### src/rtl/bcd_tick_counter.sv
// bcd_tick_counter: multi-digit BCD up/down counter stepped by an internal tick divider, with a multiplexed digit-scan output.
// Latency: count/wrap update on the edge after the tick cycle; a load shows on the edge it is sampled; scan_bcd is combinational.
// Backpressure: none; en and up are only sampled in the tick cycle, and load always wins over a step.
//
// Ports:
//   clk       system clock, rising edge
//   rst       asynchronous active-high reset
//   en        count enable, sampled in tick cycles only
//   up        direction (1 = increment, 0 = decrement), sampled in tick cycles only
//   load      synchronous load strobe, highest priority
//   load_val  BCD value to load, digit 0 in [3:0]; nibbles above 9 load as 9
//   count     registered BCD count
//   tick      registered one-cycle pulse every CLK_HZ/TICK_HZ cycles
//   wrap      registered one-cycle pulse on an all-9s <-> all-0s rollover
//   scan_an   one-hot active-high digit select, advances every SCAN_DIV cycles
//   scan_bcd  nibble of the digit selected by scan_an
//
// Optional feature: define BCD_TICK_COUNTER_SATURATE_EN to hold at all-9s / all-0s
// instead of wrapping; wrap then never asserts.
module bcd_tick_counter #(
  parameter int CLK_HZ   = 50_000_000,
  parameter int TICK_HZ  = 1,
  parameter int SCAN_DIV = 50_000,
  parameter int DIGITS   = 2
) (
  input  logic                  clk,
  input  logic                  rst,
  input  logic                  en,
  input  logic                  up,
  input  logic                  load,
  input  logic [4*DIGITS-1:0]   load_val,
  output logic [4*DIGITS-1:0]   count,
  output logic                  tick,
  output logic                  wrap,
  output logic [DIGITS-1:0]     scan_an,
  output logic [3:0]            scan_bcd
);

  localparam int DIV    = CLK_HZ / TICK_HZ;
  localparam int DIV_W  = (DIV > 1) ? $clog2(DIV) : 1;
  localparam int SCAN_W = (SCAN_DIV > 1) ? $clog2(SCAN_DIV) : 1;
  localparam int IDX_W  = (DIGITS > 1) ? $clog2(DIGITS) : 1;

  localparam logic [DIV_W-1:0]  DIV_LAST  = DIV_W'(DIV - 1);
  localparam logic [SCAN_W-1:0] SCAN_LAST = SCAN_W'(SCAN_DIV - 1);
  localparam logic [IDX_W-1:0]  IDX_LAST  = IDX_W'(DIGITS - 1);

  // ---------------------------------------------------------------------------
  // State
  // ---------------------------------------------------------------------------
  logic [DIV_W-1:0]      div_q,      div_d;
  logic                  tick_q,     tick_d;
  logic [4*DIGITS-1:0]   count_q,    count_d;
  logic                  wrap_q,     wrap_d;
  logic [SCAN_W-1:0]     scan_div_q, scan_div_d;
  logic [IDX_W-1:0]      scan_idx_q, scan_idx_d;

  // Combinational step result and rollover detection.
  logic [4*DIGITS-1:0]   step_val;
  logic                  all_nines;
  logic                  all_zeros;
  logic                  wrap_cond;

  // Clamp every nibble of a BCD word to the range 0..9.
  function automatic logic [4*DIGITS-1:0] clamp_bcd(input logic [4*DIGITS-1:0] v);
    logic [4*DIGITS-1:0] r;
    r = v;
    for (int i = 0; i < DIGITS; i++) begin
      if (v[4*i +: 4] > 4'd9) begin
        r[4*i +: 4] = 4'd9;
      end
    end
    return r;
  endfunction

  // ---------------------------------------------------------------------------
  // Tick divider: free-running, never gated by en or load.
  // tick_q is registered so that it is high exactly while div_q == DIV-1.
  // ---------------------------------------------------------------------------
  always_comb begin
    div_d  = (div_q == DIV_LAST) ? '0 : div_q + DIV_W'(1);
    tick_d = (div_d == DIV_LAST);
  end

  // ---------------------------------------------------------------------------
  // Parallel BCD step: the carry/borrow is resolved across all digits in one
  // cycle, so a multi-digit rollover lands on a single edge.
  // ---------------------------------------------------------------------------
  always_comb begin
    logic       carry;
    logic [3:0] digit;
    step_val  = count_q;
    all_nines = 1'b1;
    all_zeros = 1'b1;
    carry     = 1'b1;           // digit 0 always steps
    digit     = 4'd0;
    for (int i = 0; i < DIGITS; i++) begin
      digit = count_q[4*i +: 4];
      if (digit != 4'd9) all_nines = 1'b0;
      if (digit != 4'd0) all_zeros = 1'b0;
      if (carry) begin
        if (up) begin
          if (digit >= 4'd9) begin
            step_val[4*i +: 4] = 4'd0;
          end else begin
            step_val[4*i +: 4] = digit + 4'd1;
            carry              = 1'b0;
          end
        end else begin
          if (digit == 4'd0) begin
            step_val[4*i +: 4] = 4'd9;
          end else begin
            step_val[4*i +: 4] = digit - 4'd1;
            carry              = 1'b0;
          end
        end
      end
    end
    wrap_cond = up ? all_nines : all_zeros;
  end

  // ---------------------------------------------------------------------------
  // Count next state: load > (tick & en) > hold. A load in a tick cycle
  // consumes that tick.
  // ---------------------------------------------------------------------------
  always_comb begin
    count_d = count_q;
    wrap_d  = 1'b0;
    if (load) begin
      count_d = clamp_bcd(load_val);
    end else if (tick_q && en) begin
`ifdef BCD_TICK_COUNTER_SATURATE_EN
      // At the end of the range the step is dropped rather than wrapped.
      if (!wrap_cond) begin
        count_d = step_val;
      end
`else
      count_d = step_val;
      wrap_d  = wrap_cond;
`endif
    end
  end

  // ---------------------------------------------------------------------------
  // Digit scan: index advances on the edge after the scan divider hits its
  // last value. With one digit the index is pinned at 0.
  // ---------------------------------------------------------------------------
  always_comb begin
    scan_div_d = (scan_div_q == SCAN_LAST) ? '0 : scan_div_q + SCAN_W'(1);
    scan_idx_d = scan_idx_q;
    if (scan_div_q == SCAN_LAST) begin
      scan_idx_d = (scan_idx_q == IDX_LAST) ? '0 : scan_idx_q + IDX_W'(1);
    end
  end

  always_comb begin
    scan_an  = '0;
    scan_bcd = 4'd0;
    for (int i = 0; i < DIGITS; i++) begin
      if (scan_idx_q == IDX_W'(i)) begin
        scan_an[i] = 1'b1;
        scan_bcd   = count_q[4*i +: 4];
      end
    end
  end

  // ---------------------------------------------------------------------------
  // Registers
  // ---------------------------------------------------------------------------
  always_ff @(posedge clk or posedge rst) begin
    if (rst) begin
      div_q      <= '0;
      tick_q     <= 1'b0;
      count_q    <= '0;
      wrap_q     <= 1'b0;
      scan_div_q <= '0;
      scan_idx_q <= '0;
    end else begin
      div_q      <= div_d;
      tick_q     <= tick_d;
      count_q    <= count_d;
      wrap_q     <= wrap_d;
      scan_div_q <= scan_div_d;
      scan_idx_q <= scan_idx_d;
    end
  end

  assign count = count_q;
  assign tick  = tick_q;
  assign wrap  = wrap_q;

endmodule

### config.mk
export PLATFORM = ihp-sg13g2
export DESIGN_NAME = bcd_tick_counter
export DESIGN_NICKNAME = d
export VERILOG_FILES = /design/src/rtl/bcd_tick_counter.sv
export SDC_FILE = /design/constraint.sdc
export NUM_CORES = 1
export LEC_CHECK = 0
export ABC_AREA = 0
export BUFFER_PORTS_ARGS = -buffer_cell sg13g2_buf_2
export CAP_MARGIN = 25
export CORE_MARGIN = 20
export CORE_UTILIZATION = 44
export CTS_CLUSTER_SIZE = 7
export DETAILED_ROUTE_END_ITERATION = 8
export PLACE_DENSITY = 0.66
export SKIP_LAST_GASP = 1
export SYNTH_ARGS = -nofsm -noshare
export SYNTH_HDL_FRONTEND = slang
export SYNTH_SLANG_ARGS = --single-unit
export TNS_END_PERCENT = 1
### constraint.sdc
create_clock -name clk -period 1.4 [get_ports clk]
set_input_delay 0.21 -clock clk [delete_from_list [all_inputs] [get_ports clk]]
set_output_delay 0.21 -clock clk [all_outputs]
set_load 0.1 [all_outputs]
### Word level (Yosys, flattened, before mapping)

Cells that the tools add are included.

* input bits: 13
* output and inout bits: 16
* flip-flop bits (word level): 53

* order comparisons: 4
* equality and inequality tests: 5
* reductions and logical operators: 8
* multiplexer cells: 27
* add/subtract/negate cells: 7

Operators with widths (count)
* $eq 26x26->1 const B: 2
* $mux 4: 10
* $add 26x1->26 const B: 1
* $mux 26: 1
* $add 16x1->16 const B: 1
* $eq 16x16->1 const B: 1
* $mux 16: 1
* $mux 8: 2
* $mux 1: 13
* $add 4x1->4 const B: 2
* $ge 4x4->1 const B: 2
* $gt 4x4->1 const B: 2
* $logic_not 4->1: 2
* $ne 4x4->1 const B: 2
* $reduce_bool 4->1: 2
* $sub 4x1->4 const B: 2
* $reduce_bool 2->1: 2
* $reduce_and 2->1: 1
* $add 1x1->1 const B: 1
* $logic_and 1x1->1: 1

### Longest topological paths before layout

Gate-level depths: netlist of run 1.

* word-level depth: 6
* mapped depth: 7

### Least setup slack after synthesis of run 1

No wires, ideal clock.

* kind: register -> register
* start point: reg count_q[1], in the netlist count[1]
* end point: reg count_q[7], in the netlist count[7]
* setup time: 0.122 ns
* stages on the path, launching flop included: 6
* path buffers: 1
* required time: 1.278 ns
* setup slack: -0.052 ns
* arrival: 1.330 ns
* period minus slack after synthesis: 1.452 ns
* cell sequence: dfrbpq_1 buf_1 nor3_1 mux2_1 a21oi_1 mux2_1

* longest elaborated chain between the ends: 5

RTL lines
* from (decl): line 53 `logic [4*DIGITS-1:0] count_q, count_d;`
* from (signal assigned): line 181 `count_q <= count_d;`
* $ge 4x4->1 or $logic_not 4->1 (tied branches): line 103, 110
* $mux 1, on equally long branches: line 103, 110
* $mux 1 *: line 102 `if (up) begin`
* $reduce_bool 2->1 (no source line) *
* $reduce_and 2->1 (no source line) *

Mark *: on every way between the ends. The rest lies on a longest branch, timed or not.
A chain may end at the register's enable or synchronous reset.

### Worst setup path after layout of run 1

* start point: reg div_q[2]
* end point: reg tick_q, in the netlist tick

* longest elaborated chain between the ends: 3

RTL lines
* from (decl): line 51 `logic [DIV_W-1:0] div_q, div_d;`
* from (signal assigned): line 179 `div_q <= div_d;`
* $add 26x1->26 or $eq 26x26->1 (tied branches): line 81 `div_d = (div_q == DIV_LAST) ? '0 : div_q + DIV_W'(1);`
* $mux 26 *: line 81
* $eq 26x26->1 *: line 82 `tick_d = (div_d == DIV_LAST);`
* named net tick_d: line 52 `logic tick_q, tick_d;`
* to (signal assigned): line 180 `tick_q <= tick_d;`
* to (decl): line 52

The timed path passes the listed nets; every way through them passes the cells marked *.

==> results of run 1 <==
## stage by stage
| stage | utilization, % | worst slack [ns] | hold slack, ns |
|---|---|---|---|
| after floorplan | - | 0.0539 | 0.261 |
| after global placement | 49.5 | 0.149 | 0.272 |
| after detailed placement | 49.5 | 0.112 | 0.276 |
| after CTS | 51.0 | 0.112 | 0.130 |
| after global routing | 51.2 | 0.0140 | 0.133 |
| final | 51.2 | 0.135 | 0.144 |
## worst min-delay path: stages
cell,delay (ns)
buf_2,0.06
nand2_1,0.03
o21ai_1,0.04
## report_power, final
part	switching (W)	internal, W
clock network	0.000330	0.000268
registers	0.0000222	0.00205
logic	0.000267	0.000105
total	0.000619	0.00242
## cell usage in the layout (no fill, tap or decap), types with 7 or more instances in the layout
master,n
o21ai_1,25
inv_1,19
a221oi_1,8
buf_2,31
xor2_1,7
nor2_1,27
nand4_1,12
nand2_1,28
nand3_1,22
nor3_1,10
a21oi_1,9
or2_1,9
buf_4,9
dfrbpq_1,51
xnor2_1,28
mux2_1,9
buf_1,30
## final timing paths
path,endpoint,cells after the start
max,tick$_DFF_PP0_,5
min,count[2]$_DFFE_PP0P_,3
max reg2reg,tick$_DFF_PP0_,5
min reg2reg,scan_div_q[3]$_DFF_PP0_,1
max in group asynchronous,div_q[24]$_DFF_PP0_,4
min in group asynchronous,div_q[0]$_DFF_PP0_,2
## routing by layer
layer	part of all wire (%)	routed length (um)	up-vias
Metal2	53	4630	1099
Metal5	0	0	-
Metal3	45	3980	36
Metal4	1.6	144	0
Metal1	-	-	1303
## layout make-up
class                      instances  area [sq um]
fill                             675          5680
sequential                        53          2600
multi-input combinational        242          2600
timing repair buffer              59           501
clock buffer                      12           152
inverter                          16          87.1
clock inverter                     3          16.3
## cells by family after synthesis
kind of cell	after synthesis	share of synthesized area, %
AO/OA/AOI/OAI	49	9.36
buffers and inverters	31	3.65
AND/OR/NAND/NOR	149	26.1
multiplexers	9	3.04
XOR/XNOR	35	9.47
flip-flops	53	48.4
## flip-flops by register name, indices dropped and copies added (netlist names)
name	flops
scan_div_q	16
scan_idx_q	1
wrap	1
tick	1
count	8
div_q	26
==> qor.yml, run 1 <==
status: "finished, final reports clean"
setup_viol_count_final: 0
timing.final.crit_period_ns: 1.27
synth.area.top_cells: "dfrbpq_1 48%, xnor2_1 7.6%, o21ai_1 4.2%"
grt_overflow: 0
total_power_w: 0.00304
drt_iter0_markers: 176
ir_drop_mv: 5.06
yosysTopAreaCellShare_pct: 48.4
wl_per_cell_um: 22.7
drtAntennaViolNets: 0
synth.distinct_cells: 27
grt_antenna_before_repair: 0
reg2reg_from: "div_q[2]$_DFF_PP0_"
slew_headroom_pct: 89.7
cts_tree: "done"
dp_hpwl_um: 6660
worstHoldStart: "load_val[2]"
metal4_usage_pct: 0
skew_ns: 0.0101
nets: 394
hold_viol: 0
drv_fanout: 0
avgSynthCellArea_sq_um: 16.5
crit_family: "simple AND/OR/NAND/NOR gates"
dp.cells: 370
synth_common_cells: "53 x dfrbpq_1, 28 x nand2_1, 28 x xnor2_1"
startpoint: "div_q[2]$_DFF_PP0_"
start_util_pct: 46.1
die_h_um: 150
grt.total_usage_pct: 5.45
io_pins: 29
via_count: 2438
route.detailed.drc: 0
dieArea_sq_mm: 0.0226
worstMarginPinSlew_ns: 0.259
finalNonFillerCells: 385
design_area_sq_mm: 0.00595
clockBufferDepth: 2
synth_most_common_cell: "dfrbpq_1"
coreArea_sq_mm: 0.0116
synth_top_area_cell: "dfrbpq_1"
root_buffer: "buf_4"
cap_violations: 0
setup-tns-final_ns: 0
grtUsagemetal3_pct: 8.77
synth-main-ff-cell: "dfrbpq_1"
top_usage_layer: "Metal2"
synth_nets: 339
grt_pass1_vias: 2504
grt_pass1_wl_um: 14200
crit_chain: "and4_1, nand3_1, mux2_1, nor4_1, and4_1"
gp_congestion: 0.456
postCtsSetupRepairBufs: 0
path_buf_inv: 0
die_width_um: 150
metal2_usage_pct: 13.6
grt_start_max_net_pins: 9
hold_buffers: 0
cts_sinks: 53
antenna-diode-count: 0
clock_latency_ns: 0.24
max_stage_delay_ns: 0.25
post_dp_cell_area_sq_mm: 0.00576
path_common_cell: "and4_1"
cp_max_fo: 5
period_share_pct: 90.4
portBuffers: 28
synthToLayoutAreaGrowth_pct: 10.9
ys_seq_area_share_pct: 48.4
yosysWarnings: 1
tap_cells: 0
drt_pre_antenna_iters: 4
worstSetupEndpointType: "flip-flop"
start_kind: "flip-flop"
slew_violations: 0
critPathRequiredTime_ns: 1.51
p_leak_nw: 377
synth-seq-cells: 53
postCtsResizedCells: 0
rsz0062_at_grt: "no"
cts_buffers: 9
routed_wl_um: 8760
row_count: 28
viasPerCell: 6.33
worstHoldPathType: "in -> reg"
syn_inst: 326
synthesis.area_sq_mm: 0.00537
cpMaxStageDelayCell: "and4_1"
reg2reg_slack_ns: 0.13
cts_max_level: 3
drive_above_1_share_pct: 13.0
path_class: "reg -> reg"
crit_arrival_ns: 1.38
powerDensity_mw_per_mm2: 510
path_clk_slew_ns: 0.06
fmax_mhz: 790
Power figures use the tool's default switching activity.
==> run 2, diff against run 1 <==
- REMOVE_ABC_BUFFERS: default -> 1
==> run 2 against run 1 <==
  * Setup slack worse by 0.012 ns
  * Combinational power fell by 1%
  * Count of clock-buffer cells in the layout is 3 lower
  * Non-clock buffer count shrank 2
  * Clock power shrank 7.7%
  * Largest power group unchanged
  * Critical path depth unchanged
  * Cell count is 1.3% lower
  * Routed wire length fell by 2.5%
==> qor.yml, run 2 (synthesized netlist as in run 1, its figures left out) <==
status: "finished, final reports clean"  # unchanged
grt_pass1_vias: 2434  # was 2504
grt_antenna_before_repair: 0  # unchanged
timing.final.crit_period_ns: 1.28  # was 1.27 ns
root_buffer: "buf_4"  # unchanged
via_count: 2363  # was 2438
skew_ns: 0.00276  # was 0.0101 ns
cts_max_level: 3  # unchanged
gp_congestion: 0.453  # was 0.456
clock_latency_ns: 0.23  # was 0.24 ns
wl_per_cell_um: 22.5  # was 22.7 um
io_pins: 29  # unchanged
rsz0062_at_grt: "yes"  # was no
dieArea_sq_mm: 0.0226  # unchanged
row_count: 28  # unchanged
cts_buffers: 9  # unchanged
top_register: "div_q"  # unchanged
antenna-diode-count: 0  # unchanged
path_class: "reg -> reg"  # unchanged
setup_viol_count_final: 0  # unchanged
critPathRequiredTime_ns: 1.51  # about the same
hold_viol: 0  # unchanged
drtAntennaViolNets: 0  # unchanged
tap_cells: 0  # unchanged
route.detailed.drc: 0  # unchanged
grt.total_usage_pct: 5.52  # was 5.45%
synthToLayoutAreaGrowth_pct: 9.77  # was 10.9%
cap_violations: 0  # unchanged
worstMarginPinSlew_ns: 0.344  # was 0.259 ns
finalNonFillerCells: 380  # was 385
worstSetupEndpointType: "flip-flop"  # unchanged
p_leak_nw: 379  # was 377 nW
path_clk_slew_ns: 0.05  # was 0.06 ns
drv_fanout: 0  # unchanged
die_h_um: 150  # unchanged
postCtsResizedCells: 0  # unchanged
coreArea_sq_mm: 0.0116  # unchanged
ir_drop_mv: 4.36  # was 5.06 mV
worstHoldPathType: "in -> reg"  # unchanged
grt_start_max_net_pins: 9  # unchanged
fin_util_pct: 50.6  # was 51.2%
fill_cells: 678  # was 675
period_share_pct: 91.2  # was 90.4%
dp.cells: 368  # was 370
layout_common_cells: "53 x dfrbpq_1, 31 x buf_2, 28 x nand2_1, 28 x xnor2_1, 27 x nor2_1"  # was 51 x dfrbpq_1, 31 x buf_2, 30 x buf_1
crit_arrival_ns: 1.39  # was 1.38 ns
fmax_mhz: 783  # was 790 MHz
slew_headroom_pct: 86.3  # was 89.7%
clockBufferDepth: 2  # unchanged
portBuffers: 28  # unchanged
die_width_um: 150  # unchanged
drt_iter0_markers: 127  # was 176
postCtsSetupRepairBufs: 0  # unchanged
start_util_pct: 46.1  # unchanged
slew_violations: 0  # unchanged
multiInputGateArea_sq_mm: 0.00257  # was 0.00260 sq mm
cts_sinks: 53  # unchanged
final_common_cell: "dfrbpq_1"  # unchanged
seqCellArea_sq_mm: 0.00260  # about the same
routed_wl_um: 8540  # was 8760 um
largest_register_ffs: 26  # unchanged
drive_above_1_share_pct: 12.1  # was 13.0%
grt_overflow: 0  # unchanged
drt_pre_antenna_iters: 4  # unchanged
viasPerCell: 6.22  # was 6.33
hold_buffers: 0  # unchanged
start_kind: "flip-flop"  # unchanged
dp_hpwl_um: 6650  # was 6660 um
nets: 392  # was 394
grt_pass1_wl_um: 14400  # was 14200 um
cp_max_fo: 5  # unchanged
powerDensity_mw_per_mm2: 508  # was 510 mW/mm^2
cts_tree: "done"  # unchanged
## run 2: final timing paths
path | startpoint | endpoint | slack (ns) | cells past startpoint
setup / recovery | div_q[8]$_DFF_PP0_ | tick$_DFF_PP0_ | 0.12 | 5
setup reg to reg | div_q[8]$_DFF_PP0_ | tick$_DFF_PP0_ | 0.12 | 5
max in group asynchronous | rst | scan_div_q[0]$_DFF_PP0_ | 0.72 | 4
min in group asynchronous | rst | div_q[3]$_DFF_PP0_ | 0.31 | 2
hold reg to reg | scan_div_q[3]$_DFF_PP0_ | scan_div_q[3]$_DFF_PP0_ | 0.28 | 1
hold / removal | load_val[2] | count[2]$_DFFE_PP0P_ | 0.16 | 3
## run 2: where the power goes
| group | internal [W] | switching (W) |
|---|---|---|
| combinational | 0.000104 | 0.000262 |
| clock | 0.000243 | 0.000309 |
| sequential | 0.00205 | 0.0000286 |
## run 2: area by class of cell
cell class	count	share of cell area, %
flip-flops and latches	53	44.1
clock inverters	3	0.277
clock buffers	9	2.22
repair buffers	57	8.25
inverters	16	1.48
multi-input cells	242	43.7
## run 2: critical path, stage by stage, from the launching register on
cell and delay (ns):
dfrbpq_1 0.23, nand3_1 0.20, nor3_1 0.22, mux2_1 0.21, nor4_1 0.11, and4_1 0.19
## run 2: per-stage QoR
step	instance area [sq um]	hold slack, ns	setup slack [ns]	total power (W)	TNS (ns)
2_1_floorplan	5260	0.261	0.00994	0.00236	0
3_3_place_gp	5740	0.273	0.157	0.00246	0
3_5_place_dp	5740	0.278	0.144	0.00247	0
4_1_cts	5890	0.144	0.125	0.00302	0
5_1_grt	5890	0.136	-0.00309	0.00310	-0.00309
6_report	5890	0.160	0.123	0.00299	0
## run 2: metal layers
| layer | global-route usage (%) | routed length [um] | up-vias |
|---|---|---|---|
| Metal2 | 14.3 | 4830 | 1033 |
| Metal3 | 8.35 | 3550 | 35 |
| Metal4 | 0.124 | 160 | 0 |
| Metal5 | 0 | 0 | - |
| Metal1 | - | - | 1295 |
==> run 3, diff against run 2 <==
- MAX_ROUTING_LAYER: default -> Metal4
==> run 3 against run 2 <==
  * Cell count stayed put
  * Clock power about the same
  * Die area stayed put
  * Final area is 0.15% higher
  * First-iteration DRC count down 1.6%
  * Count of clock-buffer cells in the layout did not move
  * Register-to-register slack hardly changed
  * Non-clock buffer count stayed put
  * Flip-flop and latch count did not move
  * Combinational power is essentially flat
  * Maximum frequency decreased by 0.12%
  * Critical endpoint is now div_q[24]$_DFF_PP0_
  * Largest power group unchanged
==> qor.yml, run 3 (synthesized netlist as in run 1, its figures left out) <==
status: "finished, final reports clean"  # unchanged
die_width_um: 150  # unchanged
grt_pass1_wl_um: 14400  # about the same
largest_register_ffs: 26  # unchanged
holdWs_ns: 0.160  # about the same
path_class: "reg -> reg"  # unchanged
clock_latency_ns: 0.23  # about the same
routed_wl_um: 8530  # was 8540 um
cp_max_fo: 6  # was 5
antenna-diode-count: 0  # unchanged
critPathRequiredTime_ns: 1.51  # about the same
dieArea_sq_mm: 0.0226  # unchanged
setup_viol_count_final: 0  # unchanged
drt_pre_antenna_iters: 4  # unchanged
period_share_pct: 91.3  # was 91.2%
io_pins: 29  # unchanged
via_count: 2346  # was 2363
root_buffer: "buf_4"  # unchanged
start_util_pct: 46.1  # unchanged
worstMarginPinSlew_ns: 0.344  # about the same
ir_drop_mv: 4.36  # about the same
skew_ns: 0.00336  # was 0.00276 ns
route.detailed.drc: 0  # unchanged
start_kind: "flip-flop"  # unchanged
crit_arrival_ns: 1.39  # about the same
tap_cells: 0  # unchanged
grt_start_max_net_pins: 9  # unchanged
rsz0062_at_grt: "no"  # was yes
grt.total_usage_pct: 7.67  # was 5.52%
drive_above_1_share_pct: 12.6  # was 12.1%
drt_iter0_markers: 125  # was 127
fin_util_pct: 50.7  # was 50.6%
drtAntennaViolNets: 0  # unchanged
grt_antenna_before_repair: 0  # unchanged
cts_sinks: 53  # unchanged
drv_fanout: 0  # unchanged
wl_per_cell_um: 22.5  # about the same
cts_buffers: 9  # unchanged
cts_tree: "done"  # unchanged
setup-tns-final_ns: 0  # unchanged
grt_overflow: 0  # unchanged
gp_congestion: 0.553  # was 0.453
nets: 392  # unchanged
row_count: 28  # unchanged
coreArea_sq_mm: 0.0116  # unchanged
cap_violations: 0  # unchanged
post-place-ws_ns: 0.144  # unchanged
portBuffers: 28  # unchanged
die_h_um: 150  # unchanged
top_register: "div_q"  # unchanged
p_leak_nw: 379  # about the same
final_common_cell: "dfrbpq_1"  # unchanged
layout_common_cells: "52 x dfrbpq_1, 31 x buf_2, 28 x nand2_1, 28 x xnor2_1, 27 x nor2_1"  # was 53 x dfrbpq_1, 31 x buf_2, 28 x nand2_1, 28 x xnor2_1, 27 x nor2_1
slew_headroom_pct: 86.3  # about the same
grt_pass1_vias: 2446  # was 2434
powerDensity_mw_per_mm2: 507  # was 508 mW/mm^2
synthToLayoutAreaGrowth_pct: 9.94  # was 9.77%
dp_hpwl_um: 6650  # unchanged
worstHoldPathType: "in -> reg"  # unchanged
cts_max_level: 3  # unchanged
hold_viol: 0  # unchanged
total_power_w: 0.00299  # about the same
worstSetupEndpointType: "flip-flop"  # unchanged
layout_setup_ws_ns: 0.121  # was 0.123 ns
clockBufferDepth: 2  # unchanged
fmax_mhz: 782  # was 783 MHz
slew_violations: 0  # unchanged
path_clk_slew_ns: 0.05  # about the same
timing.final.crit_period_ns: 1.28  # about the same
hold_buffers: 0  # unchanged
viasPerCell: 6.17  # was 6.22
==> run 3: cell count changes in the layout (fill, tap and decap cells not counted) <==
cell,delta
dfrbpq_1,-1
dfrbpq_2,+1
nor3_1,-1
nor3_2,+1
==> run 3: power breakdown <==
part	switching [W]	internal [W]	total (W)
Clock	0.000308	0.000243	0.000552
Combinational	0.000262	0.000104	0.000366
Sequential	0.0000281	0.00205	0.00208
==> run 3: final timing paths <==
check / startpoint / end / slack, ns / depth (start not counted)
max: div_q[8]$_DFF_PP0_ / div_q[24]$_DFF_PP0_ / 0.12 / 5
min: load_val[2] / count[2]$_DFFE_PP0P_ / 0.16 / 3
max reg2reg: div_q[8]$_DFF_PP0_ / div_q[24]$_DFF_PP0_ / 0.12 / 5
min reg2reg: scan_div_q[3]$_DFF_PP0_ / scan_div_q[3]$_DFF_PP0_ / 0.28 / 1
max in group asynchronous: rst / scan_div_q[0]$_DFF_PP0_ / 0.72 / 4
min in group asynchronous: rst / div_q[3]$_DFF_PP0_ / 0.31 / 2
==> run 3: critical path, stage by stage (launching register included) <==
cell,delay (ns)
dfrbpq_1,0.24
nand3_1,0.23
or2_1,0.24
nor4_2,0.18
nand4_1,0.17
xnor2_1,0.11
==> run 3: routing by layer <==
layer   vias up  global-route usage [%]  wire length [um]
Metal5        -                       -                 0
Metal4        0                   0.124               162
Metal3       34                    8.37              3550
Metal2     1017                    14.3              4820
Metal1     1295                       -                 -
==> run 3: through the flow <==
stage	std cells	cell area, sq um
global placement	368	5740
CTS	380	5890
finish	380	5900
floorplan	311	5260
global route	380	5900
detailed placement	368	5740
==> run 3: what timing repair did <==
| action | CTS | global route |
|---|---|---|
| gates resized for setup | 0 | 2 |
| setup endpoints to repair | 0 | 1 |
| setup buffers | 0 | 0 |
==> run 3: final cells by class <==
cell class	instances	area, sq um
clock inverters	3	16.3
fillers	675	5730
clock buffers	9	131
inverters	16	87.1
multi-input cells	242	2580
flip-flops and latches	53	2600
repair buffers	57	486
